### config.mk
export PLATFORM = ihp-sg13g2
export DESIGN_NAME = spi_slave
export DESIGN_NICKNAME = d
export VERILOG_FILES = /design/src/rtl/spi_slave.sv
export SDC_FILE = /design/constraint.sdc
export NUM_CORES = 1
export LEC_CHECK = 0
export BUFFER_PORTS_ARGS = -buffer_cell sg13g2_buf_4
export CAP_MARGIN = 20
export CORE_ASPECT_RATIO = 1.4
export CORE_MARGIN = 30
export CORE_UTILIZATION = 25
export DETAILED_ROUTE_END_ITERATION = 8
export GPL_TIMING_DRIVEN = 0
export PLACE_DENSITY = 0.4
export SKIP_CTS_REPAIR_TIMING = 1
export SYNTH_ARGS = -nofsm -noshare
export SYNTH_HDL_FRONTEND = slang
export SYNTH_SLANG_ARGS = --single-unit
### constraint.sdc
create_clock -name clk -period 1.7 [get_ports clk]
set_clock_uncertainty 0.05 [all_clocks]
set_input_delay 0.34 -clock clk [delete_from_list [all_inputs] [get_ports clk]]
set_output_delay 0.34 -clock clk [all_outputs]
set_load 0.005 [all_outputs]
### src/rtl/spi_slave.sv
// SPI mode-0 slave endpoint.
// SCLK, CS and MOSI are oversampled on clk through synchronizer chains.
// Each byte from the master is shifted in MSB first. A preloaded response
// byte is shifted out on MISO at the same time. done pulses for one cycle
// each time a complete byte lands in slaveDataReceived.
module spi_slave #(
  parameter int DATA_WIDTH  = 8,
  parameter int SYNC_STAGES = 2
) (
  input  logic                  clk,
  input  logic                  reset,
  input  logic                  SCLK,
  input  logic                  CS,
  input  logic                  MOSI,
  output logic                  MISO,
  input  logic                  load,
  input  logic [DATA_WIDTH-1:0] slaveDataToSend,
  output logic [DATA_WIDTH-1:0] slaveDataReceived,
  output logic                  done,
  output logic                  busy
);

  localparam int CNT_W = (DATA_WIDTH > 2) ? $clog2(DATA_WIDTH) : 1;
  localparam logic [CNT_W-1:0] LAST_BIT = CNT_W'(DATA_WIDTH - 1);

  typedef enum logic {IDLE, ACTIVE} state_t;

  state_t                  state;
  logic [SYNC_STAGES-1:0]  sclkSync;
  logic [SYNC_STAGES-1:0]  csSync;
  logic [SYNC_STAGES-1:0]  mosiSync;
  logic                    sclkPrev;
  logic                    csPrev;
  logic [DATA_WIDTH-1:0]   txBuf;
  logic [DATA_WIDTH-1:0]   shiftTx;
  logic [DATA_WIDTH-2:0]   shiftRx;
  logic [CNT_W-1:0]        bitCnt;

  logic                    sclkS;
  logic                    csS;
  logic                    mosiS;
  logic                    sclkRise;
  logic                    sclkFall;
  logic                    csFall;
  logic [DATA_WIDTH-1:0]   txNext;
  logic [DATA_WIDTH-1:0]   rxFull;

  assign sclkS    = sclkSync[SYNC_STAGES-1];
  assign csS      = csSync[SYNC_STAGES-1];
  assign mosiS    = mosiSync[SYNC_STAGES-1];
  assign sclkRise = sclkS & ~sclkPrev;
  assign sclkFall = ~sclkS & sclkPrev;
  assign csFall   = ~csS & csPrev;

  // A load arriving in the same cycle as a reload wins over the stored buffer.
  assign txNext = load ? slaveDataToSend : txBuf;

  // Complete byte: the bits already collected plus the bit arriving now.
  assign rxFull = {shiftRx, mosiS};

  // Synchronizer chains and previous-sample registers for edge detection.
  always_ff @(posedge clk or posedge reset) begin
    if (reset) begin
      sclkSync <= '0;
      mosiSync <= '0;
      csSync   <= '1;
      sclkPrev <= 1'b0;
      csPrev   <= 1'b1;
    end else begin
      sclkSync <= {sclkSync[SYNC_STAGES-2:0], SCLK};
      mosiSync <= {mosiSync[SYNC_STAGES-2:0], MOSI};
      csSync   <= {csSync[SYNC_STAGES-2:0], CS};
      sclkPrev <= sclkS;
      csPrev   <= csS;
    end
  end

  // Response buffer; a load is accepted in any state.
  always_ff @(posedge clk or posedge reset) begin
    if (reset) begin
      txBuf <= '0;
    end else if (load) begin
      txBuf <= slaveDataToSend;
    end
  end

  // Transfer state machine with registered MISO, busy, done and received byte.
  always_ff @(posedge clk or posedge reset) begin
    if (reset) begin
      state             <= IDLE;
      MISO              <= 1'b0;
      busy              <= 1'b0;
      done              <= 1'b0;
      slaveDataReceived <= '0;
      shiftTx           <= '0;
      shiftRx           <= '0;
      bitCnt            <= '0;
    end else begin
      done <= 1'b0;
      case (state)
        IDLE: begin
          busy <= 1'b0;
          MISO <= 1'b0;
          if (csFall) begin
            shiftTx <= txNext;
            MISO    <= txNext[DATA_WIDTH-1];
            bitCnt  <= '0;
            busy    <= 1'b1;
            state   <= ACTIVE;
          end
        end
        ACTIVE: begin
          if (csS) begin
            // Deselect always wins; a partial byte is simply dropped.
            state  <= IDLE;
            busy   <= 1'b0;
            MISO   <= 1'b0;
            bitCnt <= '0;
          end else begin
            busy <= 1'b1;
            if (sclkRise) begin
              shiftRx <= rxFull[DATA_WIDTH-2:0];
              if (bitCnt == LAST_BIT) begin
                slaveDataReceived <= rxFull;
                done              <= 1'b1;
                bitCnt            <= '0;
                // Reload for a back-to-back byte; MISO follows on the next fall.
                shiftTx           <= txNext;
              end else begin
                bitCnt <= bitCnt + CNT_W'(1);
              end
            end else if (sclkFall) begin
              if (bitCnt != '0) begin
                shiftTx <= {shiftTx[DATA_WIDTH-2:0], 1'b0};
                MISO    <= shiftTx[DATA_WIDTH-2];
              end else begin
                MISO <= shiftTx[DATA_WIDTH-1];
              end
            end
          end
        end
        default: begin
          state <= IDLE;
          busy  <= 1'b0;
          MISO  <= 1'b0;
        end
      endcase
    end
  end

endmodule

=== Word level (Yosys, flattened, before mapping) ===
Cells that the tools add are included.

* Word-level logic and storage cells: 62
* Output and inout bits: 11
* Register bits after elaboration: 45

* Reduce and logical (&&, ||, !) cells: 6
* Mux-type cells: 26
* Equal/unequal tests: 9
* Bitwise logic cells: 7
* $add $sub $neg: 1

{| class="wikitable"
|+ Operator list
! kind !! number
|-
| $mux 8 || 7
|-
| $pmux 8 s2 || 1
|-
| $mux 3 || 4
|-
| $ne 3x1->1 const B || 4
|-
| $mux 1 || 11
|-
| $pmux 3 s2 || 1
|-
| $reduce_and 5->1 || 1
|-
| $ne 2x2->1 const B || 2
|-
| $not 1->1 || 4
|-
| $pmux 1 s2 || 2
|-
| $reduce_and 2->1 || 2
|-
| $reduce_and 4->1 || 1
|-
| $add 3x1->3 const B || 1
|-
| $and 1x1->1 || 3
|-
| $eq 3x3->1 const B || 1
|-
| $ne 3x2->1 const B || 1
|-
| $ne 3x3->1 const B || 1
|-
| $reduce_and 3->1 || 1
|-
| $reduce_bool 3->1 || 1
|}

=== Longest topological paths before layout ===
Gate-level depths: netlist of run 1.

* Depth after elaboration: 6
* Mapped depth: 6
* Depth with buffers taken out: 4

=== Least setup slack after synthesis of run 1 ===
OpenSTA, ideal clock, no wires.

* Path type: register to register
* Start point: register sclkSync[1]
* End point: register slaveDataReceived[1]
* Path slack: 0.573 ns
* Arrival: 0.955 ns
* Library setup time: 0.122 ns
* Cell stages (with the launch flop): 7
* Cell sequence: dfrbpq_1 -> nor2b_2 -> nor2b_2 -> buf_8 -> and4_1 -> buf_8 -> mux2_1

* Word-level cells in the longest chain between the ends: 2

{| class="wikitable"
|+ RTL lines
! what !! RTL line !! text
|-
| start, declared || 29 || <nowiki>logic [SYNC_STAGES-1:0] sclkSync;</nowiki>
|-
| start signal, assigned || 70 || <nowiki>sclkSync <= {sclkSync[SYNC_STAGES-2:0], SCLK};</nowiki>
|-
| $and 1x1->1 || 51 || <nowiki>assign sclkRise = sclkS & ~sclkPrev;</nowiki>
|-
| $reduce_and 4->1 (no source line) || -- ||
|-
| end signal, assigned || 124 || <nowiki>slaveDataReceived <= rxFull;</nowiki>
|-
| end, declared || 18 || <nowiki>output logic [DATA_WIDTH-1:0] slaveDataReceived,</nowiki>
|}

No other way between the ends.
A chain may end at the register's enable or synchronous reset.

=== Worst setup path after layout of run 1 ===
* Start point: register sclkSync[1]
* End point: register slaveDataReceived[4]

Same word-level chain as after synthesis.

==> results of run 1 <==
## routing by layer
layer   vias up  part of all wire (%)  global-route usage (%)
Metal5        -                     0                       0
Metal4        0                  0.23                       0
Metal3        4                    44                   4.223
Metal2      446                    56                   6.711
Metal1      560                     -                       -
## flip-flops by register name, summed over array words and instances (netlist names)
name and cells:
MISO 1, state 1, shiftTx 8, mosiSync 2, csPrev 1, sclkPrev 1, txBuf 8, slaveDataReceived 8
csSync 2, bitCnt 3, shiftRx 7, done 1, sclkSync 2
## worst register-to-register path: cells and delay by family (launching register included)
kind	cells	stage delay (ns)
muxes	1	0.20
and+or+nand+nor	3	0.50
DFF	1	0.20
buffers and inverters	3	0.38
## kinds of logic after synthesis
| kind of cell | Yosys count |
|---|---|
| AOI/OAI and AO/OA | 8 |
| muxes | 38 |
| xor gates and xnor gates | 3 |
| buffers and inverters | 10 |
| and+or+nand+nor | 23 |
| DFF | 45 |
## area by class of cell
cell class              count  area [µm²]  area share (%)
flip-flops and latches     45        2205           56.62
multi-input cells          72        1038           26.65
repair buffers             33       406.4           10.44
clock buffers               9       130.6           3.355
plain buffers               5       70.76           1.817
inverters                   5       27.22          0.6990
clock inverters             3       16.33          0.4194
## how the worst max path moves through the flow
stage | start | endpoint | cells after the start
finish | sclkSync[1] | slaveDataReceived[4] | 7
global route | sclkSync[1] | slaveDataReceived[1] | 7
CTS | sclkSync[1] | slaveDataReceived[5] | 7
detailed placement | sclkSync[1] | slaveDataReceived[0] | 7
global placement | reset | slaveDataReceived[7] | 2
floorplan | reset | MISO | 1
## power breakdown
group / switching [mW] / internal, mW
clock: 0.241 / 0.200
sequential: 0.0456 / 1.58
combinational: 0.0626 / 0.118
total: 0.349 / 1.90
## placed cells by master (no fill, tap or decap), types with 2 or more instances in the layout
cell,n
sg13g2_buf_1,12
sg13g2_buf_4,32
sg13g2_buf_8,2
sg13g2_dfrbpq_1,45
sg13g2_inv_1,8
sg13g2_mux2_1,31
sg13g2_mux2_2,7
sg13g2_nand2_1,5
sg13g2_nand2b_1,2
sg13g2_nor2_1,3
sg13g2_nor2b_1,5
sg13g2_nor2b_2,2
sg13g2_o21ai_1,5
sg13g2_xor2_1,2
==> load_flow_metrics.sql, run 1 <==
INSERT INTO impl_metrics (metric_group, metric, value, unit) VALUES
('run_status', 'run_status', 'complete, no violations', ''),
('route', 'wirelength', '5581', 'µm'),
('floorplan', 'io_pins', '25', ''),
('global_route', 'antenna_found_initial', '0', ''),
('sta', 'timing.max_slew.rel_slack', '89.84', '%'),
('critical_path', 'signal_arrival_time_at_the_worst_endpoint', '1.52', 'ns'),
('critical_path', 'timing.critical_path.max_delay_family', 'simple AND/OR/NAND/NOR gates', ''),
('critical_path', 'critical_path.max_fanout', '8', ''),
('clock_tree', 'clk_root_buffer_cell', 'sg13g2_buf_4', ''),
('route', 'metal3WireLength', '2465', 'µm'),
('layout', 'layout.cell_area.non_filler', '3894', 'µm²'),
('global_route', 'track_usage', '2.674', '%'),
('run', 'max_cap_violations', '0', ''),
('clock_tree', 'clkLatencyLatePin', '0.23', 'ns'),
('place', 'place.detailed.hpwl', '4124', 'µm'),
('layout', 'stdcell_count', '172', ''),
('route', 'final_antenna_net_count', '0', ''),
('logic_synthesis', 'mappedNetlistArea', '3340', 'µm²'),
('critical_path', 'crit_buf_inv', '3', ''),
('power', 'peakVddDrop', '3.138', 'mV'),
('logic_synthesis', 'syn-num-nets', '141', ''),
('hold_path', 'hold_path.startpoint', 'MOSI', ''),
('layout', 'fin_util', '29.37', '%'),
('sta', 'number_of_max_fanout_violations_in_the_final_report', '0', ''),
('logic_synthesis', 'synth_compound_gate_area_share', '2.389', '%'),
('critical_path', 'critPathRequiredTime', '1.76', 'ns'),
('global_route', 'grt_max_degree', '9', ''),
('critical_path', 'crit_path_cell_trace', 'nor2b_2, nor2b_2, buf_8, and4_1, buf_8, buf_1, mux2_1', ''),
('layout', 'antenna_cells_inserted', '0', ''),
('clock_tree', 'cts-root-to-sink-buffers', '2', ''),
('logic_synthesis', 'netlist_instances', '127', ''),
('logic_synthesis', 'synthMostInstantiatedCell', 'sg13g2_dfrbpq_1', ''),
('floorplan', 'floorplan.rows', '36', ''),
('place', 'io_buffer_count', '23', ''),
('logic_synthesis', 'ys_dominant_reg_cell', 'sg13g2_dfrbpq_1', ''),
('sta', 'rsz0062_at_grt', 'no', ''),
('logic_synthesis', 'synthTopCellsByCount', '45 x sg13g2_dfrbpq_1, 31 x sg13g2_mux2_1, 7 x sg13g2_mux2_2', ''),
('route', 'wl_metal4', '13', 'µm'),
('sta', 'hold-worst-slack', '0.1452', 'ns'),
('logic_synthesis', 'synthDistinctLibCells', '24', ''),
('sta', 'setup_tns', '0', 'ns'),
('clock_tree', 'clkSinkCount', '45', ''),
('clock_tree', 'cts_tree', 'built', ''),
('logic_synthesis', 'post_synth_xor_area_fraction', '1.304', '%'),
('logic_synthesis', 'share_of_the_synthesized_area_in_the_top_cell_type', '66.00', '%'),
('place', 'pre_cts_ws', '0.2128', 'ns'),
('clock_tree', 'numCtsBuffers', '9', ''),
('critical_path', 'critical-path-slowest-cell', 'sg13g2_dfrbpq_1', ''),
('critical_path', 'reg2reg_setup_slack', '0.24', 'ns'),
('sta', 'setup_viol', '0', ''),
('logic_synthesis', 'netlist_top_cells_area', 'sg13g2_dfrbpq_1 66%, sg13g2_mux2_1 17%, sg13g2_mux2_2 4.2%', ''),
('route', 'drt_drc_violations_left', '0', ''),
('global_route', 'grt_first_pass_wirelength', '8517', 'µm'),
('logic_synthesis', 'postSynthAreaPerCell', '26.30', 'µm²'),
('floorplan', 'initial_utilization', '25.19', '%'),
('hold_path', 'min_delay_path_depth', '1', ''),
('route', 'drtIter0Drc', '34', ''),
('logic_synthesis', 'top_cell_type_by_total_area_after_synthesis', 'sg13g2_dfrbpq_1', ''),
('route', 'drt_first_pass_iters', '4', ''),
('route', 'num_vias', '1010', ''),
('critical_path', 'rr_worst_depth', '7', ''),
('critical_path', 'worstReg2RegEnd', 'slaveDataReceived[4]', ''),
('global_route', 'first_global_vias', '1156', ''),
('floorplan', 'core_box_area', '13260', 'µm²'),
('global_route', 'grt_overflow_total', '0', ''),
('sta', 'worst-slew-pin-transition', '0.2549', 'ns'),
('clock_tree', 'clkTransAtPathRegs', '0.05', 'ns'),
('power', 'power_density', '576.5', 'nW/µm²'),
('route', 'wl_metal2', '3102', 'µm'),
('layout', 'drive_above_1_share', '26.16', '%'),
('clock_tree', 'ctsHtreeMaxLevel', '3', '');
No activity file was read; power rests on OpenSTA's default activity.
==> run 2: changes to the inputs <==
--- a/config.mk
+++ b/config.mk
@@ -10,6 +10,7 @@
 export CORE_ASPECT_RATIO = 1.4
 export CORE_MARGIN = 30
 export CORE_UTILIZATION = 25
+export CTS_BUF_LIST = sg13g2_buf_16
 export DETAILED_ROUTE_END_ITERATION = 8
 export GPL_TIMING_DRIVEN = 0
 export PLACE_DENSITY = 0.4
==> load_flow_metrics.sql, run 2 (synthesized netlist as in run 1, its figures left out) <==
INSERT INTO impl_metrics (metric_group, metric, value, unit) VALUES
('hold_path', 'min_delay_path_depth', '0', ''),
('layout', 'antenna_cells_inserted', '0', ''),
('power', 'peakVddDrop', '4.513', 'mV'),
('route', 'drt_first_pass_iters', '4', ''),
('layout', 'stdcell_count', '172', ''),
('layout', 'mostFrequentLayoutCells', '45 x sg13g2_dfrbpq_1, 31 x sg13g2_mux2_1, 23 x sg13g2_buf_4', ''),
('floorplan', 'die_width', '157.7', 'µm'),
('clock_tree', 'ctsHtreeMaxLevel', '3', ''),
('critical_path', 'critPathRequiredTime', '1.69', 'ns'),
('sta', 'max_freq', '0.6867', 'GHz'),
('global_route', 'grt_first_pass_wirelength', '8560', 'µm'),
('sta', 'finalCritPeriodShare', '85.66', '%'),
('sta', 'hold-worst-slack', '0.1402', 'ns'),
('place', 'placed_cell_area', '3747', 'µm²'),
('critical_path', 'critical_path.max_fanout', '8', ''),
('sta', 'timing.max_slew.rel_slack', '89.95', '%'),
('clock_tree', 'cts_tree', 'built', ''),
('place', 'place.detailed.hpwl', '4124', 'µm'),
('clock_tree', 'numCtsBuffers', '9', ''),
('clock_tree', 'clk_root_buffer_cell', 'sg13g2_buf_16', ''),
('critical_path', 'critical_path.startpoint_type', 'flip-flop', ''),
('layout', 'fin_util', '31.46', '%'),
('layout', 'layout-area-overhead-vs-synth', '24.88', '%'),
('place', 'dp.cells', '160', ''),
('sta', 'post-route-min-period', '1.456', 'ns'),
('critical_path', 'critPathKind', 'reg -> reg', ''),
('global_route', 'grt_max_degree', '9', ''),
('critical_path', 'rr_worst_depth', '7', ''),
('floorplan', 'fp.dieH', '196.8', 'µm'),
('hold_path', 'worst_hold_endpoint', 'sclkSync[1]', ''),
('sta', 'setup_viol', '0', ''),
('layout', 'biggestRegsByFlops', 'shiftTx (8), slaveDataReceived (8), txBuf (8)', ''),
('global_route', 'first_global_vias', '1158', ''),
('route', 'post_drt_wl_per_cell', '32.51', 'µm'),
('floorplan', 'floorplan.rows', '36', ''),
('sta', 'rsz0062_at_grt', 'no', ''),
('critical_path', 'reg2reg_setup_slack', '0.24', 'ns'),
('sta', 'drv_slew', '0', ''),
('clock_tree', 'cts-root-to-sink-buffers', '2', ''),
('global_route', 'track_usage', '2.703', '%'),
('route', 'wirelength', '5591', 'µm'),
('place', 'io_buffer_count', '23', ''),
('global_route', 'grt_overflow_total', '0', ''),
('layout', 'layout.cell_area.non_filler', '4171', 'µm²'),
('place', 'place.gp.congestion', '0.4812', ''),
('floorplan', 'tap-cell-count', '0', ''),
('layout', 'finish.net_count', '185', ''),
('power', 'static-leakage-power', '598.1', 'nW'),
('hold_path', 'worstHoldPathType', 'reg -> reg', ''),
('critical_path', 'signal_arrival_time_at_the_worst_endpoint', '1.45', 'ns'),
('sta', 'worst-slew-pin-transition', '0.2519', 'ns'),
('critical_path', 'end_kind', 'flip-flop', ''),
('clock_tree', 'clkSinkCount', '45', ''),
('route', 'viasPerCell', '5.907', ''),
('run_status', 'run_status', 'complete, no violations', ''),
('global_route', 'antenna_found_initial', '0', ''),
('critical_path', 'rr_startpoint', 'sclkSync[1]', ''),
('route', 'drt_drc_violations_left', '0', ''),
('clock_tree', 'clkTransAtPathRegs', '0.02', 'ns'),
('floorplan', 'core_box_area', '13260', 'µm²'),
('sta', 'number_of_max_fanout_violations_in_the_final_report', '0', ''),
('route', 'final_antenna_net_count', '0', ''),
('route', 'drtIter0Drc', '31', ''),
('hold_path', 'hold_path.startpoint', 'sclkSync[0]', ''),
('floorplan', 'floorplan.die_area', '31030', 'µm²'),
('sta', 'final_hold_violating_endpoints', '0', ''),
('clock_tree', 'clkLatencyLatePin', '0.16', 'ns'),
('critical_path', 'worstReg2RegEnd', 'slaveDataReceived[0]', ''),
('layout', 'drive_above_1_share', '26.16', '%'),
('sta', 'setup_tns', '0', 'ns'),
('route', 'num_vias', '1016', ''),
('run', 'max_cap_violations', '0', ''),
('layout', 'final_common_cell', 'sg13g2_dfrbpq_1', ''),
('power', 'power_density', '699.2', 'nW/µm²'),
('floorplan', 'initial_utilization', '25.19', '%'),
('floorplan', 'io_pins', '25', '');
==> run 2: cell count changes in the layout (fill, tap and decap cells not counted) <==
cell and change:
sg13g2_buf_16 +9, sg13g2_buf_4 -9
==> run 2: power by group <==
part	switching [mW]	internal (mW)
clock network	0.330	0.774
logic	0.0627	0.118
registers	0.0468	1.59
total	0.439	2.48
==> run 2: worst max-delay path, stage by stage, from the launching register on <==
cell and delay, ns:
sg13g2_dfrbpq_1 0.19, sg13g2_nor2b_2 0.18, sg13g2_nor2b_2 0.15, sg13g2_buf_8 0.10, sg13g2_and4_1 0.18, sg13g2_buf_8 0.08
sg13g2_buf_1 0.20, sg13g2_mux2_1 0.21
==> run 2: layout make-up <==
type | instances | area (µm²)
Buffer | 5 | 70.76
Sequential cell | 45 | 2205
Timing Repair Buffer | 33 | 406.4
Multi-Input combinational cell | 72 | 1038
Clock buffer | 9 | 408.2
Inverter | 5 | 27.22
Fill cell | 862 | 9088
Clock inverter | 3 | 16.33
==> run 2: worst max path at each step <==
stage | from | end | slack [ns] | cells after the start
CTS | sclkSync[1] | slaveDataReceived[1] | 0.22 | 7
finish | sclkSync[1] | slaveDataReceived[0] | 0.24 | 7
global placement | reset | slaveDataReceived[7] | -0.08 | 2
global route | sclkSync[1] | slaveDataReceived[6] | 0.16 | 7
floorplan | reset | MISO | 0.32 | 1
detailed placement | sclkSync[1] | slaveDataReceived[0] | 0.21 | 7
==> run 2: through the flow <==
| stage | power [mW] | worst slack, ns |
|---|---|---|
| 6_report | 2.916 | 0.2437 |
| 5_1_grt | 3.006 | 0.1570 |
| 4_1_cts | 2.944 | 0.2171 |
| 3_5_place_dp | 1.825 | 0.2128 |
| 3_3_place_gp | 1.819 | -0.07876 |
| 2_1_floorplan | 1.762 | 0.3166 |
==> run 2: metal layers <==
layer	share of wire, %	GRT usage (%)	wire length (µm)
Metal2	55	6.769	3082
Metal3	44	4.281	2487
Metal4	0.38	0	21
Metal5	0	0	0
==> run 3: changes to the inputs <==
--- a/config.mk
+++ b/config.mk
@@ -14,6 +14,7 @@
 export DETAILED_ROUTE_END_ITERATION = 8
 export GPL_TIMING_DRIVEN = 0
 export PLACE_DENSITY = 0.4
+export RECOVER_POWER = 25
 export SKIP_CTS_REPAIR_TIMING = 1
 export SYNTH_ARGS = -nofsm -noshare
 export SYNTH_HDL_FRONTEND = slang
==> load_flow_metrics.sql, run 3 (synthesized netlist as in run 1, its figures left out) <==
INSERT INTO impl_metrics (metric_group, metric, value, unit) VALUES
('clock_tree', 'clk_root_buffer_cell', 'sg13g2_buf_16', ''),
('layout', 'drive_above_1_share', '18.02', '%'),
('route', 'post_drt_wl_per_cell', '32.45', 'µm'),
('global_route', 'global_route.usage.metal3', '4.281', '%'),
('layout', 'n_fill_cell', '862', ''),
('place', 'place.detailed.hpwl', '4124', 'µm'),
('clock_tree', 'clkTransAtPathRegs', '0.02', 'ns'),
('sta', 'timing.max_slew.rel_slack', '89.94', '%'),
('critical_path', 'critPathRequiredTime', '1.69', 'ns'),
('route', 'drtIter0Drc', '37', ''),
('sta', 'finalCritPeriodShare', '85.67', '%'),
('layout', 'layout-area-overhead-vs-synth', '24.88', '%'),
('route', 'viasPerCell', '5.919', ''),
('run', 'max_cap_violations', '0', ''),
('place', 'place.gp.congestion', '0.4812', ''),
('global_route', 'grt_use_metal2', '6.769', '%'),
('route', 'num_vias', '1018', ''),
('critical_path', 'rr_startpoint', 'sclkSync[1]', ''),
('global_route', 'first_global_vias', '1158', ''),
('clock_tree', 'ctsHtreeMaxLevel', '3', ''),
('clock_tree', 'cts-root-to-sink-buffers', '2', ''),
('global_route', 'grt_overflow_total', '0', ''),
('floorplan', 'tap-cell-count', '0', ''),
('critical_path', 'critPathKind', 'reg -> reg', ''),
('layout', 'mostFrequentLayoutCells', '45 x sg13g2_dfrbpq_1, 31 x sg13g2_mux2_1, 14 x sg13g2_dlygate4sd2_1', ''),
('critical_path', 'rr_worst_depth', '7', ''),
('layout', 'finish.net_count', '185', ''),
('route', 'final_antenna_net_count', '0', ''),
('critical_path', 'signal_arrival_time_at_the_worst_endpoint', '1.45', 'ns'),
('floorplan', 'core_box_area', '13260', 'µm²'),
('global_route', 'track_usage', '2.703', '%'),
('floorplan', 'fp.dieH', '196.8', 'µm'),
('power', 'power_density', '699.0', 'nW/µm²'),
('power', 'peakVddDrop', '4.522', 'mV'),
('sta', 'post-route-min-period', '1.456', 'ns'),
('global_route', 'grtUsagemetal4', '0', '%'),
('floorplan', 'floorplan.rows', '36', ''),
('sta', 'worst-slew-pin-transition', '0.2523', 'ns'),
('global_route', 'global_route.peak_usage_layer', 'Metal2', ''),
('critical_path', 'reg2reg_setup_slack', '0.24', 'ns'),
('layout', 'final_common_cell', 'sg13g2_dfrbpq_1', ''),
('sta', 'setup_viol', '0', ''),
('clock_tree', 'numCtsBuffers', '9', ''),
('critical_path', 'critical_path.startpoint_type', 'flip-flop', ''),
('place', 'io_buffer_count', '23', ''),
('sta', 'drv_slew', '0', ''),
('hold_path', 'worst_hold_endpoint', 'sclkSync[1]', ''),
('sta', 'final_hold_violating_endpoints', '0', ''),
('clock_tree', 'cts_tree', 'built', ''),
('sta', 'number_of_max_fanout_violations_in_the_final_report', '0', ''),
('global_route', 'antenna_found_initial', '0', ''),
('clock_tree', 'clkLatencyLatePin', '0.16', 'ns'),
('route', 'wirelength', '5582', 'µm'),
('power', 'static-leakage-power', '595.7', 'nW'),
('floorplan', 'io_pins', '25', ''),
('hold_path', 'hold_path.startpoint', 'sclkSync[0]', ''),
('route', 'drt_first_pass_iters', '4', ''),
('layout', 'biggestRegsByFlops', 'shiftTx (8), slaveDataReceived (8), txBuf (8)', ''),
('sta', 'rsz0062_at_grt', 'no', ''),
('hold_path', 'worstHoldPathType', 'reg -> reg', ''),
('global_route', 'grt_max_degree', '9', ''),
('layout', 'antenna_cells_inserted', '0', ''),
('critical_path', 'end_kind', 'flip-flop', ''),
('floorplan', 'floorplan.die_area', '31030', 'µm²'),
('critical_path', 'worstReg2RegEnd', 'slaveDataReceived[0]', ''),
('floorplan', 'initial_utilization', '25.19', '%'),
('hold_path', 'min_delay_path_depth', '0', ''),
('run_status', 'run_status', 'complete, no violations', ''),
('layout', 'fin_util', '31.46', '%'),
('route', 'drt_drc_violations_left', '0', ''),
('critical_path', 'critical_path.max_fanout', '8', ''),
('clock_tree', 'clkSinkCount', '45', ''),
('sta', 'max_freq', '0.6866', 'GHz'),
('global_route', 'grt_first_pass_wirelength', '8560', 'µm'),
('floorplan', 'die_width', '157.7', 'µm'),
('sta', 'setup_tns', '0', 'ns');
-- run 3: power breakdown --
group | switching, mW | internal, mW
Sequential | 0.0467 | 1.59
Clock | 0.330 | 0.774
Combinational | 0.0627 | 0.117
Total | 0.439 | 2.48
-- run 3: layer usage --
| metal | vias up | wire length [µm] |
|---|---|---|
| Metal2 | 451 | 3099 |
| Metal3 | 6 | 2461 |
| Metal5 | - | 0 |
| Metal4 | 0 | 21 |
| Metal1 | 561 | - |
-- run 3: area by class of cell --
cell class | count | area [µm²] | share of cell area [%]
timing repair buffer | 33 | 406.4 | 9.743
sequential | 45 | 2205 | 52.85
buffer | 5 | 70.76 | 1.696
clock inverter | 3 | 16.33 | 0.3915
inverter | 5 | 27.22 | 0.6525
clock buffer | 9 | 408.2 | 9.787
multi-input combinational | 72 | 1038 | 24.88
-- run 3: worst max-delay path by stage --
stage	to	slack, ns	depth (start not counted)	startpoint
final	slaveDataReceived[0]	0.24	7	sclkSync[1]
after global routing	slaveDataReceived[6]	0.16	7	sclkSync[1]
after CTS	slaveDataReceived[1]	0.22	7	sclkSync[1]
after detailed placement	slaveDataReceived[0]	0.21	7	sclkSync[1]
after global placement	slaveDataReceived[7]	-0.08	2	reset
after floorplan	MISO	0.32	1	reset
-- run 3: critical path, stage by stage, from the launching register on --
cell and delay (ns):
sg13g2_dfrbpq_1 0.19, sg13g2_nor2b_2 0.18, sg13g2_nor2b_2 0.15, sg13g2_buf_8 0.10, sg13g2_and4_1 0.18, sg13g2_buf_8 0.08, sg13g2_buf_1 0.20, sg13g2_mux2_1 0.21
-- run 3: metrics by stage --
step	hold WS (ns)	total power [mW]	setup slack [ns]	instances	instance area, µm²
4_1_cts	0.1408	2.944	0.2171	172	4171
6_report	0.1403	2.916	0.2436	172	4171
2_1_floorplan	0.1336	1.762	0.3166	127	3340
5_1_grt	0.1417	3.004	0.1570	172	4171
3_3_place_gp	0.1349	1.819	-0.07876	150	3674
3_5_place_dp	0.1342	1.825	0.2128	160	3747
